The PDK used here is ASAP7 with modified .lib files: the timing, capacitance and power values were changed, while the .lef, .gds and wire RC files are unchanged. All results below are for the modified .lib, and differ from what the original PDK gives.

$ cat src/rtl/uart_cmd_rx.sv
// uart_cmd_rx: 8N1 UART receiver plus 4-byte command-frame parser
// that drives the sensor start_read strobe and the accumulation time.
module uart_cmd_rx #(
  parameter int          CLKS_PER_BIT  = 434,
  parameter logic [7:0]  HEADER        = 8'hA5,
  parameter logic [7:0]  ACC_DEFAULT   = 8'd100,
  parameter int          FRAME_TIMEOUT = 50000
) (
  input  logic       clk,
  input  logic       reset,
  input  logic       Rx_in,
  input  logic       busy,
  output logic       start_read,
  output logic [7:0] accum_time,
  output logic       cmd_err,
  output logic [1:0] err_code,
  output logic       rx_valid,
  output logic [7:0] rx_data
);
  localparam int CW = $clog2(CLKS_PER_BIT);
  localparam int TW = $clog2(FRAME_TIMEOUT + 1);
  localparam logic [CW-1:0] HALF = CW'(CLKS_PER_BIT / 2 - 1);
  localparam logic [CW-1:0] FULL = CW'(CLKS_PER_BIT - 1);
  localparam logic [1:0] R_IDLE = 2'd0, R_START = 2'd1, R_DATA = 2'd2, R_STOP = 2'd3;
  localparam logic [1:0] P_HDR = 2'd0, P_OP = 2'd1, P_ARG = 2'd2, P_CHK = 2'd3;

  logic          s1_q, s2_q;
  logic [1:0]    r_q, r_d;
  logic [CW-1:0] cnt_q, cnt_d;
  logic [2:0]    bit_q, bit_d;
  logic [7:0]    sh_q, sh_d;
  logic          brk_q, brk_d;
  logic          rx_valid_q, rx_valid_d;
  logic [7:0]    rx_data_q, rx_data_d;
  logic          ferr;
  logic [1:0]    p_q, p_d;
  logic [7:0]    op_q, op_d, arg_q, arg_d;
  logic [TW-1:0] to_q, to_d;
  logic          start_read_q, start_read_d;
  logic [7:0]    accum_q, accum_d;
  logic          cmd_err_q, cmd_err_d;
  logic [1:0]    err_code_q, err_code_d;
  logic          chk_ok;

  always_comb begin
    r_d        = r_q;
    cnt_d      = cnt_q + 1'b1;
    bit_d      = bit_q;
    sh_d       = sh_q;
    brk_d      = brk_q;
    rx_valid_d = 1'b0;
    rx_data_d  = rx_data_q;
    ferr       = 1'b0;
    case (r_q)
      R_IDLE: begin
        cnt_d = '0;
        bit_d = '0;
        r_d   = s2_q ? R_IDLE : R_START;
      end
      R_START: if (cnt_q == HALF) begin
        cnt_d = '0;
        r_d   = s2_q ? R_IDLE : R_DATA;
      end
      R_DATA: if (cnt_q == FULL) begin
        cnt_d = '0;
        sh_d  = {s2_q, sh_q[7:1]};
        bit_d = bit_q + 1'b1;
        r_d   = (bit_q == 3'd7) ? R_STOP : R_DATA;
      end
      default: if (brk_q) begin
        // hold here through a break so a long low line cannot re-trigger a start
        cnt_d = '0;
        brk_d = ~s2_q;
        r_d   = s2_q ? R_IDLE : R_STOP;
      end else if (cnt_q == FULL) begin
        cnt_d      = '0;
        rx_valid_d = s2_q;
        rx_data_d  = s2_q ? sh_q : rx_data_q;
        ferr       = ~s2_q;
        brk_d      = ~s2_q;
        r_d        = s2_q ? R_IDLE : R_STOP;
      end
    endcase
  end

  assign chk_ok = rx_data_q == (HEADER ^ op_q ^ arg_q);

  always_comb begin
    p_d          = p_q;
    op_d         = op_q;
    arg_d        = arg_q;
    to_d         = (p_q == P_HDR || rx_valid_q) ? '0 : to_q + 1'b1;
    start_read_d = 1'b1;
    accum_d      = accum_q;
    cmd_err_d    = 1'b0;
    err_code_d   = err_code_q;
    if (ferr) begin
      p_d        = P_HDR;
      cmd_err_d  = 1'b1;
      err_code_d = 2'd0;
    end else if (rx_valid_q) begin
      case (p_q)
        P_HDR: p_d = (rx_data_q == HEADER) ? P_OP : P_HDR;
        P_OP: begin
          op_d = rx_data_q;
          p_d  = P_ARG;
        end
        P_ARG: begin
          arg_d = rx_data_q;
          p_d   = P_CHK;
        end
        default: begin
          p_d = P_HDR;
          if (!chk_ok) begin
            cmd_err_d  = 1'b1;
            err_code_d = 2'd1;
          end else if (op_q == 8'h01) begin
            start_read_d = busy;
            cmd_err_d    = busy;
            err_code_d   = busy ? 2'd3 : err_code_q;
          end else if (op_q == 8'h02 && arg_q != 8'd0) begin
            accum_d = arg_q;
          end else begin
            cmd_err_d  = 1'b1;
            err_code_d = 2'd2;
          end
        end
      endcase
    end else if (p_q != P_HDR && to_q == TW'(FRAME_TIMEOUT)) begin
      p_d  = P_HDR;
      to_d = '0;
    end
  end

  always_ff @(posedge clk or posedge reset) begin
    if (reset) begin
      s1_q         <= 1'b1;
      s2_q         <= 1'b1;
      r_q          <= R_IDLE;
      cnt_q        <= '0;
      bit_q        <= '0;
      sh_q         <= '0;
      brk_q        <= 1'b0;
      rx_valid_q   <= 1'b0;
      rx_data_q    <= '0;
      p_q          <= P_HDR;
      op_q         <= '0;
      arg_q        <= '0;
      to_q         <= '0;
      start_read_q <= 1'b1;
      accum_q      <= ACC_DEFAULT;
      cmd_err_q    <= 1'b0;
      err_code_q   <= 2'd0;
    end else begin
      s1_q         <= Rx_in;
      s2_q         <= s1_q;
      r_q          <= r_d;
      cnt_q        <= cnt_d;
      bit_q        <= bit_d;
      sh_q         <= sh_d;
      brk_q        <= brk_d;
      rx_valid_q   <= rx_valid_d;
      rx_data_q    <= rx_data_d;
      p_q          <= p_d;
      op_q         <= op_d;
      arg_q        <= arg_d;
      to_q         <= to_d;
      start_read_q <= start_read_d;
      accum_q      <= accum_d;
      cmd_err_q    <= cmd_err_d;
      err_code_q   <= err_code_d;
    end
  end

  assign start_read = start_read_q;
  assign accum_time = accum_q;
  assign cmd_err    = cmd_err_q;
  assign err_code   = err_code_q;
  assign rx_valid   = rx_valid_q;
  assign rx_data    = rx_data_q;
endmodule

$ cat config.mk
export PLATFORM = asap7
export DESIGN_NAME = uart_cmd_rx
export DESIGN_NICKNAME = d
export VERILOG_FILES = /design/src/rtl/uart_cmd_rx.sv
export SDC_FILE = /design/constraint.sdc
export NUM_CORES = 1
export LEC_CHECK = 0
export ABC_AREA = 1
export ABC_CLOCK_PERIOD_IN_PS = 570
export BUFFER_PORTS_ARGS = -buffer_cell BUFx2_ASAP7_75t_R
export CAP_MARGIN = 20
export CORE_ASPECT_RATIO = 0.9
export CORE_MARGIN = 2
export CORE_UTILIZATION = 54
export CORNER = TC
export CTS_BUF_LIST = BUFx8_ASAP7_75t_R
export CTS_CLUSTER_SIZE = 24
export DETAILED_ROUTE_END_ITERATION = 12
export PLACE_DENSITY = 0.85
export SLEW_MARGIN = 25
export SYNTH_ARGS = -nofsm -noshare
export SYNTH_HDL_FRONTEND = slang
export SYNTH_SLANG_ARGS = --single-unit
export TC_NLDM_LIB_FILES = /design/modified/asap7sc7p5t_AO_RVT_TT_nldm_211120.lib /design/modified/asap7sc7p5t_INVBUF_RVT_TT_nldm_220122.lib /design/modified/asap7sc7p5t_OA_RVT_TT_nldm_211120.lib /design/modified/asap7sc7p5t_SIMPLE_RVT_TT_nldm_211120.lib /design/modified/asap7sc7p5t_SEQ_RVT_TT_nldm_220123.lib
$ cat constraint.sdc
# times in ps, capacitances in fF
create_clock -name clk -period 570 [get_ports clk]
set_input_delay 85.5 -clock clk [delete_from_list [all_inputs] [get_ports clk]]
set_output_delay 85.5 -clock clk [all_outputs]
set_load 10 [all_outputs]
$ cat asap7_excerpts/config.mk
# From asap7/config.mk (excerpt)
# A value set with ?= is a default, which the design's own settings replace.
export DONT_USE_CELLS          = *x1p*_ASAP7* *xp*_ASAP7*
export DONT_USE_CELLS          += SDF* ICG*
export IO_PLACER_H             ?= M4
export IO_PLACER_V             ?= M5
export PLACE_DENSITY ?= 0.60
export MIN_ROUTING_LAYER       ?= M2
export MIN_CLK_ROUTING_LAYER   ?= M4
export MAX_ROUTING_LAYER       ?= M7
$ cat asap7_excerpts/tech.lef
# From asap7/lef/asap7_tech_1x_201209.lef (excerpt)
LAYER M2
  TYPE ROUTING ;
  DIRECTION HORIZONTAL ;
  WIDTH 0.018 ;
  PITCH 0.045 0.036 ;
END M2
LAYER M3
  TYPE ROUTING ;
  DIRECTION VERTICAL ;
  PITCH 0.036 ;
  WIDTH 0.018 ;
END M3
LAYER M4
  TYPE ROUTING ;
  DIRECTION HORIZONTAL ;
  PITCH 0.048 ;
  WIDTH 0.024 ;
END M4
LAYER M5
  TYPE ROUTING ;
  DIRECTION VERTICAL ;
  PITCH 0.048 ;
  WIDTH 0.024 ;
END M5
LAYER M6
  TYPE ROUTING ;
  DIRECTION HORIZONTAL ;
  PITCH 0.064 ;
  WIDTH 0.032 ;
END M6
LAYER M7
  TYPE ROUTING ;
  DIRECTION VERTICAL ;
  PITCH 0.064 ;
  WIDTH 0.032 ;
  TYPE ROUTING ;
  DIRECTION VERTICAL ;
END M7
# From asap7/lef/asap7sc7p5t_28_R_1x_220121a.lef (excerpt)
SITE asap7sc7p5t
  CLASS CORE ;
  SIZE 0.054 BY 0.270 ;
END asap7sc7p5t
$ cat asap7_excerpts/setRC.tcl
# From asap7/setRC.tcl (excerpt)
# kohm/um and fF/um, for estimates until the routed wires are extracted.
set_layer_rc -layer M2 -resistance 4.62311E-02 -capacitance 1.84542E-01
set_layer_rc -layer M3 -resistance 3.63251E-02 -capacitance 1.53955E-01
set_layer_rc -layer M4 -resistance 2.03083E-02 -capacitance 1.89434E-01
set_layer_rc -layer M5 -resistance 1.93005E-02 -capacitance 1.71593E-01
set_layer_rc -layer M6 -resistance 1.18619E-02 -capacitance 1.76146E-01
set_layer_rc -layer M7 -resistance 1.25311E-02 -capacitance 1.47030E-01
set_wire_rc -signal -resistance 3.23151E-02 -capacitance 1.73323E-01
set_wire_rc -clock -resistance 5.13971E-02 -capacitance 1.44549E-01
$ cat asap7_excerpts/modified/cells.lib
/* modified .lib: these are not the original PDK's values */
/* Excerpt of the modified library that the flow read. Cells: for some kinds of gate, the type with
   the most total area after synthesis. It also covers part of the worst setup path after layout.
   Delay tables are given for some arcs of that path, cut to the rows and columns near its slews and
   loads. The other tables are samples, cut to their first index points. All files have the units
   and conditions of the first. Everything else is left out. */
/* /design/modified/asap7sc7p5t_AO_RVT_TT_nldm_211120.lib (modified) */
library (asap7sc7p5t_AO_RVT_TT_nldm_211120) {
  delay_model : table_lookup;
  capacitive_load_unit (1,ff);
  leakage_power_unit : "1pW";
  time_unit : "1ps";
  voltage_unit : "1V";
  nom_voltage : 0.7;
  lu_table_template (delay_template_7x7_x1) {
    variable_1 : input_net_transition;
    variable_2 : total_output_net_capacitance;
  }
  cell (AO21x1_ASAP7_75t_R) {
    area : 0.08748;
    leakage_power () {
      value : 65.5198;
    }
    pin (Y) {
      direction : output;
      function : "(A1 * A2) + (B)";
      max_capacitance : 46.08;
      timing () {
        related_pin : "A1";
        timing_sense : positive_unate;
        timing_type : combinational;
        cell_rise (delay_template_7x7_x1) {
          index_1 ("5, 10, 20");
          index_2 ("0.72, 1.44, 2.88");
          values ( \
            "20.8673, 24.9631, 32.4054", \
            "22.2539, 26.3476, 33.7832", \
            "24.8009, 28.8989, 36.3496" \
          );
        }
      }
    }
    pin (A1) {
      direction : input;
      capacitance : 0.611627;
    }
    pin (A2) {
      direction : input;
      capacitance : 0.627022;
    }
    pin (B) {
      direction : input;
      capacitance : 0.627811;
    }
  }
}
/* /design/modified/asap7sc7p5t_INVBUF_RVT_TT_nldm_220122.lib (modified) */
library (asap7sc7p5t_INVBUF_RVT_TT_nldm_211120) {
  lu_table_template (delay_template_7x7_x1) {
    variable_1 : input_net_transition;
    variable_2 : total_output_net_capacitance;
  }
  cell (BUFx6f_ASAP7_75t_R) {
    area : 0.1458;
    leakage_power () {
      value : 184.172;
    }
    pin (Y) {
      direction : output;
      function : "A";
      max_capacitance : 184.32;
      timing () {
        related_pin : "A";
        timing_sense : positive_unate;
        timing_type : combinational;
        cell_rise (delay_template_7x7_x1) {
          index_1 ("5, 10");
          index_2 ("2.88, 5.76");
          values ( \
            "20.8582, 24.2968", \
            "23.3163, 26.7477" \
          );
        }
      }
    }
    pin (A) {
      direction : input;
      capacitance : 1.03447;
    }
  }
  cell (INVx1_ASAP7_75t_R) {
    area : 0.04374;
    leakage_power () {
      value : 45.0197;
    }
    pin (Y) {
      direction : output;
      function : "!A";
      max_capacitance : 46.08;
    }
    pin (A) {
      direction : input;
      capacitance : 0.619928;
    }
  }
  cell (INVx4_ASAP7_75t_R) {
    area : 0.08748;
    pin (Y) {
      direction : output;
      function : "!A";
      max_capacitance : 184.32;
      timing () {
        related_pin : "A";
        timing_sense : negative_unate;
        timing_type : combinational;
        cell_rise (delay_template_7x7_x1) {
          index_1 ("20, 40");
          index_2 ("2.88, 5.76");
          values ( \
            "17.2695, 23.1719", \
            "23.1944, 31.3201" \
          );
        }
      }
    }
    pin (A) {
      direction : input;
      capacitance : 2.33645;
    }
  }
}
/* /design/modified/asap7sc7p5t_OA_RVT_TT_nldm_211120.lib (modified) */
library (asap7sc7p5t_OA_RVT_TT_nldm_211120) {
  lu_table_template (delay_template_7x7_x1) {
    variable_1 : input_net_transition;
    variable_2 : total_output_net_capacitance;
  }
  power_lut_template (power_template_7x7_x1) {
    variable_1 : input_transition_time;
    variable_2 : total_output_net_capacitance;
  }
  cell (OAI21x1_ASAP7_75t_R) {
    area : 0.11664;
    leakage_power () {
      value : 70.0425;
    }
    pin (Y) {
      direction : output;
      function : "(!A1 * !A2) + (!B)";
      max_capacitance : 46.08;
      timing () {
        related_pin : "A1";
        timing_sense : negative_unate;
        timing_type : combinational;
        cell_rise (delay_template_7x7_x1) {
          index_1 ("5, 10");
          index_2 ("0.72, 1.44, 2.88");
          values ( \
            "11.778, 15.0268, 21.4744", \
            "13.5074, 16.7888, 23.2771" \
          );
        }
      }
      internal_power () {
        related_pin : "B";
        when : "(!A1 * A2)";
        rise_power (power_template_7x7_x1) {
          index_1 ("5, 10");
          index_2 ("0.72, 1.44");
          values ( \
            "0.323015, 0.326485", \
            "0.313606, 0.31989" \
          );
        }
      }
    }
    pin (A1) {
      direction : input;
      capacitance : 0.934416;
    }
    pin (A2) {
      direction : input;
      capacitance : 0.800097;
    }
    pin (B) {
      direction : input;
      capacitance : 1.05058;
    }
  }
}
/* /design/modified/asap7sc7p5t_SIMPLE_RVT_TT_nldm_211120.lib (modified) */
library (asap7sc7p5t_SIMPLE_RVT_TT_nldm_211120) {
  lu_table_template (delay_template_7x7_x1) {
    variable_1 : input_net_transition;
    variable_2 : total_output_net_capacitance;
  }
  power_lut_template (power_template_7x7_x1) {
    variable_1 : input_transition_time;
    variable_2 : total_output_net_capacitance;
  }
  cell (AND3x1_ASAP7_75t_R) {
    area : 0.08748;
    leakage_power () {
      value : 51.3876;
    }
    pin (Y) {
      direction : output;
      function : "(A * B * C)";
      max_capacitance : 46.08;
      timing () {
        related_pin : "A";
        timing_sense : positive_unate;
        timing_type : combinational;
        cell_rise (delay_template_7x7_x1) {
          index_1 ("10, 20, 40, 80");
          index_2 ("11.52, 23.04");
          values ( \
            "70.8422, 118.087", \
            "73.7852, 121.047", \
            "79.0371, 126.312", \
            "86.5125, 133.825" \
          );
        }
      }
    }
    pin (A) {
      direction : input;
      capacitance : 0.62514;
    }
    pin (B) {
      direction : input;
      capacitance : 0.586196;
    }
    pin (C) {
      direction : input;
      capacitance : 0.585427;
    }
  }
  cell (NAND2x1_ASAP7_75t_R) {
    area : 0.08748;
    leakage_power () {
      value : 41.9683;
    }
    pin (Y) {
      direction : output;
      function : "(!A) + (!B)";
      max_capacitance : 46.08;
      internal_power () {
        related_pin : "B";
        rise_power (power_template_7x7_x1) {
          index_1 ("5, 10");
          index_2 ("0.72, 1.44");
          values ( \
            "0.172567, 0.179431", \
            "0.165778, 0.171156" \
          );
        }
      }
    }
    pin (A) {
      direction : input;
      capacitance : 0.802048;
    }
    pin (B) {
      direction : input;
      capacitance : 0.802168;
    }
  }
  cell (NAND3x2_ASAP7_75t_R) {
    area : 0.2916;
    pin (Y) {
      direction : output;
      function : "(!A) + (!B) + (!C)";
      max_capacitance : 92.16;
      timing () {
        related_pin : "B";
        timing_sense : negative_unate;
        timing_type : combinational;
        cell_rise (delay_template_7x7_x1) {
          index_1 ("40, 80");
          index_2 ("2.88, 5.76");
          values ( \
            "30.8243, 38.0484", \
            "42.0115, 51.9018" \
          );
        }
      }
    }
    pin (A) {
      direction : input;
      capacitance : 2.14151;
    }
    pin (B) {
      direction : input;
      capacitance : 2.09334;
    }
    pin (C) {
      direction : input;
      capacitance : 1.93158;
    }
  }
  cell (NOR2x1_ASAP7_75t_R) {
    area : 0.08748;
    leakage_power () {
      value : 37.7489;
    }
    pin (Y) {
      direction : output;
      function : "(!A * !B)";
      max_capacitance : 46.08;
    }
    pin (A) {
      direction : input;
      capacitance : 0.971319;
    }
    pin (B) {
      direction : input;
      capacitance : 0.986665;
    }
  }
  cell (NOR2x2_ASAP7_75t_R) {
    area : 0.1458;
    pin (Y) {
      direction : output;
      function : "(!A * !B)";
      max_capacitance : 92.16;
      timing () {
        related_pin : "B";
        timing_sense : negative_unate;
        timing_type : combinational;
        cell_fall (delay_template_7x7_x1) {
          index_1 ("20, 40");
          index_2 ("2.88, 5.76");
          values ( \
            "23.4637, 31.4261", \
            "30.9942, 41.3582" \
          );
        }
      }
    }
    pin (A) {
      direction : input;
      capacitance : 1.87287;
    }
    pin (B) {
      direction : input;
      capacitance : 1.98931;
    }
  }
  cell (OR3x1_ASAP7_75t_R) {
    area : 0.08748;
    leakage_power () {
      value : 55.3204;
    }
    pin (Y) {
      direction : output;
      function : "(A) + (B) + (C)";
      max_capacitance : 46.08;
      timing () {
        related_pin : "A";
        timing_sense : positive_unate;
        timing_type : combinational;
        cell_rise (delay_template_7x7_x1) {
          index_1 ("5, 10");
          index_2 ("0.72, 1.44");
          values ( \
            "18.4935, 22.7473", \
            "20.8228, 25.0685" \
          );
        }
      }
    }
    pin (A) {
      direction : input;
      capacitance : 0.603339;
    }
    pin (B) {
      direction : input;
      capacitance : 0.564123;
    }
    pin (C) {
      direction : input;
      capacitance : 0.564415;
    }
  }
  cell (TIEHIx1_ASAP7_75t_R) {
    area : 0.04374;
    leakage_power () {
      value : 0.543636;
    }
    pin (H) {
      direction : output;
      function : "1";
    }
  }
  cell (XOR2x2_ASAP7_75t_R) {
    area : 0.16038;
    leakage_power () {
      value : 177.078;
    }
    pin (Y) {
      direction : output;
      function : "(A * !B) + (!A * B)";
      max_capacitance : 92.16;
      timing () {
        related_pin : "A";
        timing_sense : positive_unate;
        timing_type : combinational;
        when : "!B";
        cell_rise (delay_template_7x7_x1) {
          index_1 ("5, 10, 20");
          index_2 ("1.44, 2.88");
          values ( \
            "33.1482, 38.7699", \
            "34.884, 40.502", \
            "38.1027, 43.6945" \
          );
        }
      }
    }
    pin (A) {
      direction : input;
      capacitance : 0.930045;
    }
    pin (B) {
      direction : input;
      capacitance : 0.981751;
    }
  }
}
/* /design/modified/asap7sc7p5t_SEQ_RVT_TT_nldm_220123.lib (modified) */
library (asap7sc7p5t_SEQ_RVT_TT_nldm_220123) {
  lu_table_template (delay_template_7x7) {
    variable_1 : input_net_transition;
    variable_2 : total_output_net_capacitance;
  }
  power_lut_template (passive_power_template_7x1) {
    variable_1 : input_transition_time;
  }
  cell (DFFASRHQNx1_ASAP7_75t_R) {
    area : 0.37908;
    leakage_power () {
      value : 268.356;
    }
    pin (QN) {
      direction : output;
      function : "IQN";
      max_capacitance : 46.08;
      timing () {
        related_pin : "CLK";
        timing_sense : non_unate;
        timing_type : rising_edge;
        cell_fall (delay_template_7x7) {
          index_1 ("10, 20, 40");
          index_2 ("2.88, 5.76, 11.52");
          values ( \
            "62.0509, 74.1371, 93.5946", \
            "65.0756, 77.1639, 96.6231", \
            "70.1765, 82.2685, 101.741" \
          );
        }
      }
    }
    pin (CLK) {
      direction : input;
      capacitance : 0.351803;
      internal_power () {
        when : "(!D * !RESETN * !SETN * !QN)";
        rise_power (passive_power_template_7x1) {
          index_1 ("5, 10");
          values ( \
            "0.264344, 0.261467" \
          );
        }
      }
    }
    pin (D) {
      direction : input;
      capacitance : 0.426876;
    }
    pin (RESETN) {
      direction : input;
      capacitance : 0.56224;
    }
    pin (SETN) {
      direction : input;
      capacitance : 0.820382;
    }
    ff (IQN,IQNN) {
      clear : "!SETN";
      clocked_on : "CLK";
      next_state : "!D";
      preset : "!RESETN";
    }
  }
}
(results with the modified .lib)
Yosys cells after proc, flatten, opt, wreduce, memory -nomap -nowiden
Cells that the tools add are included.
Cells by class
  bitwise operators: 8
  muxes and demuxes: 49
  reductions and logical operators: 21
  add/subtract/negate cells: 3
  eq/ne operators: 17
Operators by type and width (count)
  16-bit two-way mux: 4
  2-bit two-way mux: 16
  9-bit two-way mux: 3
  9-bit one-hot mux with 3 select lines: 1
  1-bit two-way mux: 21
  16-bit by 1-bit adder with 16-bit output, second input constant: 1
  16-bit equality test, second input constant: 1
  2-bit one-hot mux with 3 select lines: 2
  9-bit by 1-bit adder with 9-bit output, second input constant: 1
  9-bit by 8-bit equality test with 1-bit output, second input constant: 1
  9-bit equality test, second input constant: 1
  3-bit AND reduction: 3
  8-bit by 1-bit equality test with 1-bit output, second input constant: 1
  8-bit by 2-bit equality test with 1-bit output, second input constant: 1
  8-bit equality test: 1
  8-bit equality test, second input constant: 1
  4-bit inequality test, second input constant: 2
  4-bit AND reduction: 2
  8-bit nonzero test: 1
  8-bit XOR: 1
  1-bit inverter: 6
  3-bit one-hot mux with 2 select lines: 1
  6-bit AND reduction: 1
  2-bit nonzero test: 3
  other kinds (15): 22
Storage, ports and cells
  register bits after elaboration: 80
  output and inout port bits: 21

Logic depth before layout (Yosys ltp)
  depth in word-level cells: 8
  gate-level depth with buffers: 12
  gate-level depth less buffers: 12

Worst setup path before layout
OpenSTA, ideal clock, no wires.
  kind: reg2reg
  start: reg rx_data_q[5], in the netlist rx_data[5]
  end: reg accum_q[4], in the netlist accum_time[4]
  buffers on the path: 1
  data required time: 544.5 ps
  stages on the path, launching flop included: 10
  setup time: 25.5 ps
  slack: 211.1 ps
  period minus slack after synthesis: 358.9 ps
  arrival: 333.5 ps
  path through: DFFASRHQNx1 -> INVx2 -> OAI21x1 -> NAND2x1 -> NAND2x1 -> NOR2x2 -> NAND3x2 -> OR2x2 -> BUFx6f -> OAI21x1
On the way
  cells in the longest elaborated chain, start to end: 2
Ends and longest elaborated chain
  start: declaration: line 34  | logic [7:0] rx_data_q, rx_data_d;
  start signal: assignment: line 163  | rx_data_q <= rx_data_d;
  8-bit equality test: line 86  | assign chk_ok = rx_data_q == (HEADER ^ op_q ^ arg_q);
  6-bit AND reduction (no source line)
  end signal: assignment: line 169  | accum_q <= accum_d;
  end: declaration: line 40  | logic [7:0] accum_q, accum_d;
Every way passes these cells.
A chain may end at the register's enable or synchronous reset.

Worst setup path in the final report
  start: reg cnt_q[3]
  end: reg p_q[1]
On the way
  cells in the longest elaborated chain, start to end: 5
Ends and longest elaborated chain
  start: declaration: line 29  | logic [CW-1:0] cnt_q, cnt_d;
  start signal: assignment: line 158  | cnt_q <= cnt_d;
  9-bit equality test (*): line 75  | end else if (cnt_q == FULL) begin
  1-bit two-way mux (*): line 75
  1-bit two-way mux (*): line 70  | default: if (brk_q) begin
  1-bit two-way mux (*): line 54  | case (r_q)
  3-bit nonzero test (no source line) or 2-bit two-way mux (tied branches)
  end signal: assignment: line 164  | p_q <= p_d;
  end: declaration: line 36  | logic [1:0] p_q, p_d;
Every way passes the cells marked *; elsewhere a longest branch is shown, timed or not.

Cells and area after synthesis, for the excerpt's cell types
Instances and area
  DFFASRHQNx1: count 80, area of all instances 30.326 um^2
  NAND2x1: count 81, area of all instances 7.086 um^2
  OAI21x1: count 39, area of all instances 4.549 um^2
  INVx1: count 76, area of all instances 3.324 um^2
  AND3x1: count 31, area of all instances 2.712 um^2
  NOR2x1: count 26, area of all instances 2.274 um^2
  AO21x1: count 17, area of all instances 1.487 um^2
  BUFx6f: count 9, area of all instances 1.312 um^2
  OR3x1: count 12, area of all instances 1.050 um^2
  XOR2x2: count 4, area of all instances 0.642 um^2
  NAND3x2: count 2, area of all instances 0.583 um^2
  NOR2x2: count 3, area of all instances 0.437 um^2
  INVx4: count 3, area of all instances 0.262 um^2
  TIEHIx1: count 1, area of all instances 0.044 um^2
  types not in the excerpt (17): count 108, area of all instances 11.999 um^2
  total: count 492, area of all instances 68.089 um^2

Cell delays on the worst setup path of the routed design
Loads are pin plus wire capacitance. Wire resistance can move a delay away from a plain table lookup.
Start of the path
  kind: reg2reg
  clock arrival at the launching flip-flop: 76.1 ps
Arc by arc
  DFFASRHQNx1: timing arc CLK->QN, edges rise->fall, input wire delay 0.0 ps, input slew 19.7 ps, fanout 5, output load 3.65 fF, cell delay 68.1 ps, arrival at the output 144.3 ps
  NAND2x1: timing arc A->Y, edges fall->rise, input wire delay 0.2 ps, input slew 39.9 ps, fanout 2, output load 2.70 fF, cell delay 34.6 ps, arrival at the output 179.1 ps
  NOR2x2: timing arc B->Y, edges rise->fall, input wire delay 0.2 ps, input slew 39.5 ps, fanout 2, output load 3.72 fF, cell delay 33.7 ps, arrival at the output 212.9 ps
  NAND3x2: timing arc B->Y, edges fall->rise, input wire delay 0.3 ps, input slew 42.3 ps, fanout 5, output load 5.67 fF, cell delay 38.2 ps, arrival at the output 251.5 ps
  NAND2x2: timing arc B->Y, edges rise->fall, input wire delay 1.0 ps, input slew 44.1 ps, fanout 2, output load 3.38 fF, cell delay 20.6 ps, arrival at the output 273.1 ps
  INVx4: timing arc A->Y, edges fall->rise, input wire delay 0.3 ps, input slew 24.7 ps, fanout 3, output load 3.43 fF, cell delay 19.8 ps, arrival at the output 293.2 ps
  AND3x1: timing arc A->Y, edges rise->rise, input wire delay 0.2 ps, input slew 22.2 ps, fanout 17, output load 13.07 fF, cell delay 79.0 ps, arrival at the output 372.4 ps
  NOR2x1: timing arc A->Y, edges rise->fall, input wire delay 1.7 ps, input slew 130.7 ps, fanout 1, output load 0.85 fF, cell delay 48.8 ps, arrival at the output 422.9 ps
  NAND2x1: timing arc B->Y, edges fall->rise, input wire delay 0.1 ps, input slew 49.9 ps, fanout 1, output load 0.49 fF, cell delay 19.6 ps, arrival at the output 442.5 ps
At the end point
  arrival: 442.6 ps
  data required time: 631.3 ps
  slack: 188.7 ps

(results with the modified .lib)
==> flow_metrics.tcl <==
set metrics [dict create \
    r2r-end "p_q[1]" \
    cts_buffers 9 \
    synthCells 492 \
    synth_cell_types 31 \
    hpwl_um 852 \
    place.gp.congestion 0.561 \
    io_pins 25 \
    fillers 611 \
    final_area_um2 76.7 \
    die_y_um 14.7 \
    setup.worst_path.class "register to register" \
    grt_setup_unrepaired "false" \
    holdPathStages 1 \
    cts-root-buf "BUFx8" \
    htree_levels 3 \
    finalHoldViolCount 0 \
    ys_warn_count 1 \
    synth_top_cells_by_area "DFFASRHQNx1 (45%), NAND2x1 (10%), OAI21x1 (6.7%)" \
    nets 601 \
    cp.required_ps 631 \
    pwr-share-comb 0.038 \
    min_period_over_period 0.669 \
    synth_top_cell_by_area "DFFASRHQNx1" \
    placementRows 38 \
    io_buffers 24 \
    fin_crit_ps 381 \
    grt_pass1_wl_mm 1.84 \
    intPower_uw 141 \
    first_pass_iters 2 \
    drtIter0Drc 79 \
    grtUsageTotal 0.0602 \
    yosysMostFrequentCell "NAND2x1" \
    grt_pass1_vias 4053 \
    p_seq_frac 0.470 \
    cts_resized 0 \
    fp.dieW_um 15.8 \
    fin_ws_ps 189 \
    p_clk_frac 0.492 \
    holdWs_ps 15.8 \
    reg2reg_slack_ps 189 \
    clock_skew_ps 5.12 \
    ys_seq_area_frac 0.445 \
    synthDominantCellAreaShare 0.445 \
    coreArea_um2 121 \
    initial_core_util 0.564 \
    worstSkewPairLatency_ps 78 \
    min_to "s1_q" \
    area_delta_synth_final_pct 12.6 \
    grt_overflow 0 \
    syn_area_per_cell_um2 0.138 \
    drv_cap 0 \
    switchingPower_uw 54.5 \
    min_from "Rx_in" \
    cts_setup_buffers 0 \
    drtAntennaViolNets 0 \
    clkSlewWorstSetupHoldPaths_ps 20 \
    die_area_um2 232 \
    layoutNonFillerInstCount 677 \
    wl_per_cell_um 1.61 \
    finalSetupViolCount 0 \
    cp_max_fo 17 \
    grt_max_degree 60 \
    critPathLaunchType "register" \
    viasPerCell 6.35 \
    tightest_slew_ps 180 \
    netlist_area_um2 68.1 \
    antenna-diode-count 0 \
    drc 0 \
    min_path_type "input pin to register" \
    r2r-start "cnt_q[3]" \
    ys_ff_latch 80 \
    slew_violations 0 \
    clock.fmax_mhz 2620 \
    synthFlopType "DFFASRHQNx1" \
    slew_headroom 0.437 \
    switching_share 0.279 \
    post_dp_cell_area_um2 74.1 \
    wirelength_mm 1.09 \
    cellLeakagePower_nw 36.8 \
    hold_buffers 0 \
    status "finished, final reports clean" \
    arrival_ps 443 \
    powerDensity_mw_per_mm2 2550 \
    clock-sinks 80 \
    num_vias 4299 \
    worst_r2r_path_depth 8 \
    cts_buffer_depth 2 \
    synthTopCellsByCount "NAND2x1 (81), DFFASRHQNx1 (80), INVx1 (76), OAI21x1 (39), AND3x1 (31)" \
    crit_path_end_kind "register" \
    tns_ps 0 \
    cts_tree "done" \
    ys_async_sr_fraction 1.00 \
    place_ws_ps 186 \
    drive_gt1_frac 0.200 \
    ir_drop_mv 1.25 \
    dp_cells 660 \
]
==> how the worst max path moves through the flow <==
stage | startpoint | end | slack (ps) | cells after the start
final | cnt_q[3] | p_q[1] | 189 | 8
after global routing | cnt_q[3] | p_q[1] | 170 | 8
after CTS | cnt_q[3] | p_q[1] | 190 | 8
after detailed placement | cnt_q[3] | p_q[1] | 186 | 8
after global placement | cnt_q[3] | p_q[1] | 193 | 8
after floorplan | reset | accum_time[2] | 121 | 1
==> cell type report <==
cell class,count,area [um2],area share
clock buffer,9,1.57,0.0205
sequential,80,30.3,0.395
clock inverter,6,0.379,0.00494
tap,76,2.22,0.0289
tie,80,3.50,0.0456
inverter,87,4.14,0.0540
multi-input combinational,312,32.1,0.418
timing repair buffer,27,2.48,0.0323
==> worst max-delay path, cell delays in order (launching register included) <==
cell and delay, ps:
DFFASRHQNx1 68, NAND2x1 35, NOR2x2 34, NAND3x2 38, NAND2x2 21, INVx4 20
AND3x1 79, NOR2x1 49, NAND2x1 20
==> placed cells by master, fill, tap and decap left out <==
cell type | synthesis | final
NAND3x2 | 2 | 2
AND3x1 | 31 | 31
INVx2 | 7 | 12
INVx6 | 1 | 1
AO21x1 | 17 | 17
AND4x1 | 11 | 11
NOR2x2 | 3 | 3
OA21x2 | 23 | 23
OR4x1 | 1 | 1
BUFx8 | 0 | 9
BUFx2 | 3 | 24
OR2x2 | 2 | 2
INVx4 | 3 | 4
NAND2x2 | 8 | 8
DFFASRHQNx1 | 80 | 80
AND5x1 | 4 | 4
AND2x2 | 21 | 21
AND4x2 | 2 | 2
NOR3x1 | 1 | 1
OAI22x1 | 2 | 2
AOI22x1 | 2 | 2
INVx1 | 76 | 75
INVx3 | 0 | 1
BUFx16f | 0 | 2
OAI21x1 | 39 | 39
AOI21x1 | 2 | 2
XOR2x2 | 4 | 4
OR3x1 | 12 | 12
AO21x2 | 1 | 1
BUFx3 | 0 | 1
NOR2x1 | 26 | 26
NAND3x1 | 17 | 17
TIEHIx1 | 1 | 80
NAND2x1 | 81 | 81
==> state kept, by name (all words and copies together), names as in the netlist <==
signal      count
rx_data         8
r_q             2
op_q            8
s1_q            1
bit_q           3
cnt_q           9
s2_q            1
accum_time      8
sh_q            8
p_q             2
arg_q           8
cmd_err         1
start_read      1
rx_valid        1
brk_q           1
err_code        2
to_q           16
==> power by group through the flow <==
stage	Combinational, mW	Sequential, mW	Clock (mW)
5_1_grt	0.00826	0.0917	0.104
4_1_cts	0.00611	0.0918	0.0981
6_report	0.00748	0.0918	0.0963
3_5_place_dp	0.00610	0.0947	0
3_3_place_gp	0.00605	0.0947	0
2_1_floorplan	0.00492	0.0947	0
==> metrics by stage <==
step                      power (mW)   util
final                          0.196  0.635
after global routing           0.204  0.635
after CTS                      0.196  0.630
after detailed placement       0.101  0.613
after global placement         0.101  0.613
after floorplan               0.0997      -
==> routing by layer <==
layer / track usage / wire [um]
M7: 0 / 0
M2: 0.133 / 414
M4: 0.0236 / 106
M5: 0.0131 / 15
M3: 0.123 / 550
M6: 0 / 0
==> logic make-up (layout without fill, tap and decap cells) <==
group	Yosys count	count (layout)	synth area share
AOI/OAI and AO/OA	86	86	0.137
xor gates and xnor gates	4	4	0.00942
buffers and inverters	99	129	0.0829
DFF	80	80	0.445
other	1	80	0.000642
and+or+nand+nor	222	222	0.325
No activity file was read; power rests on OpenSTA's default activity.
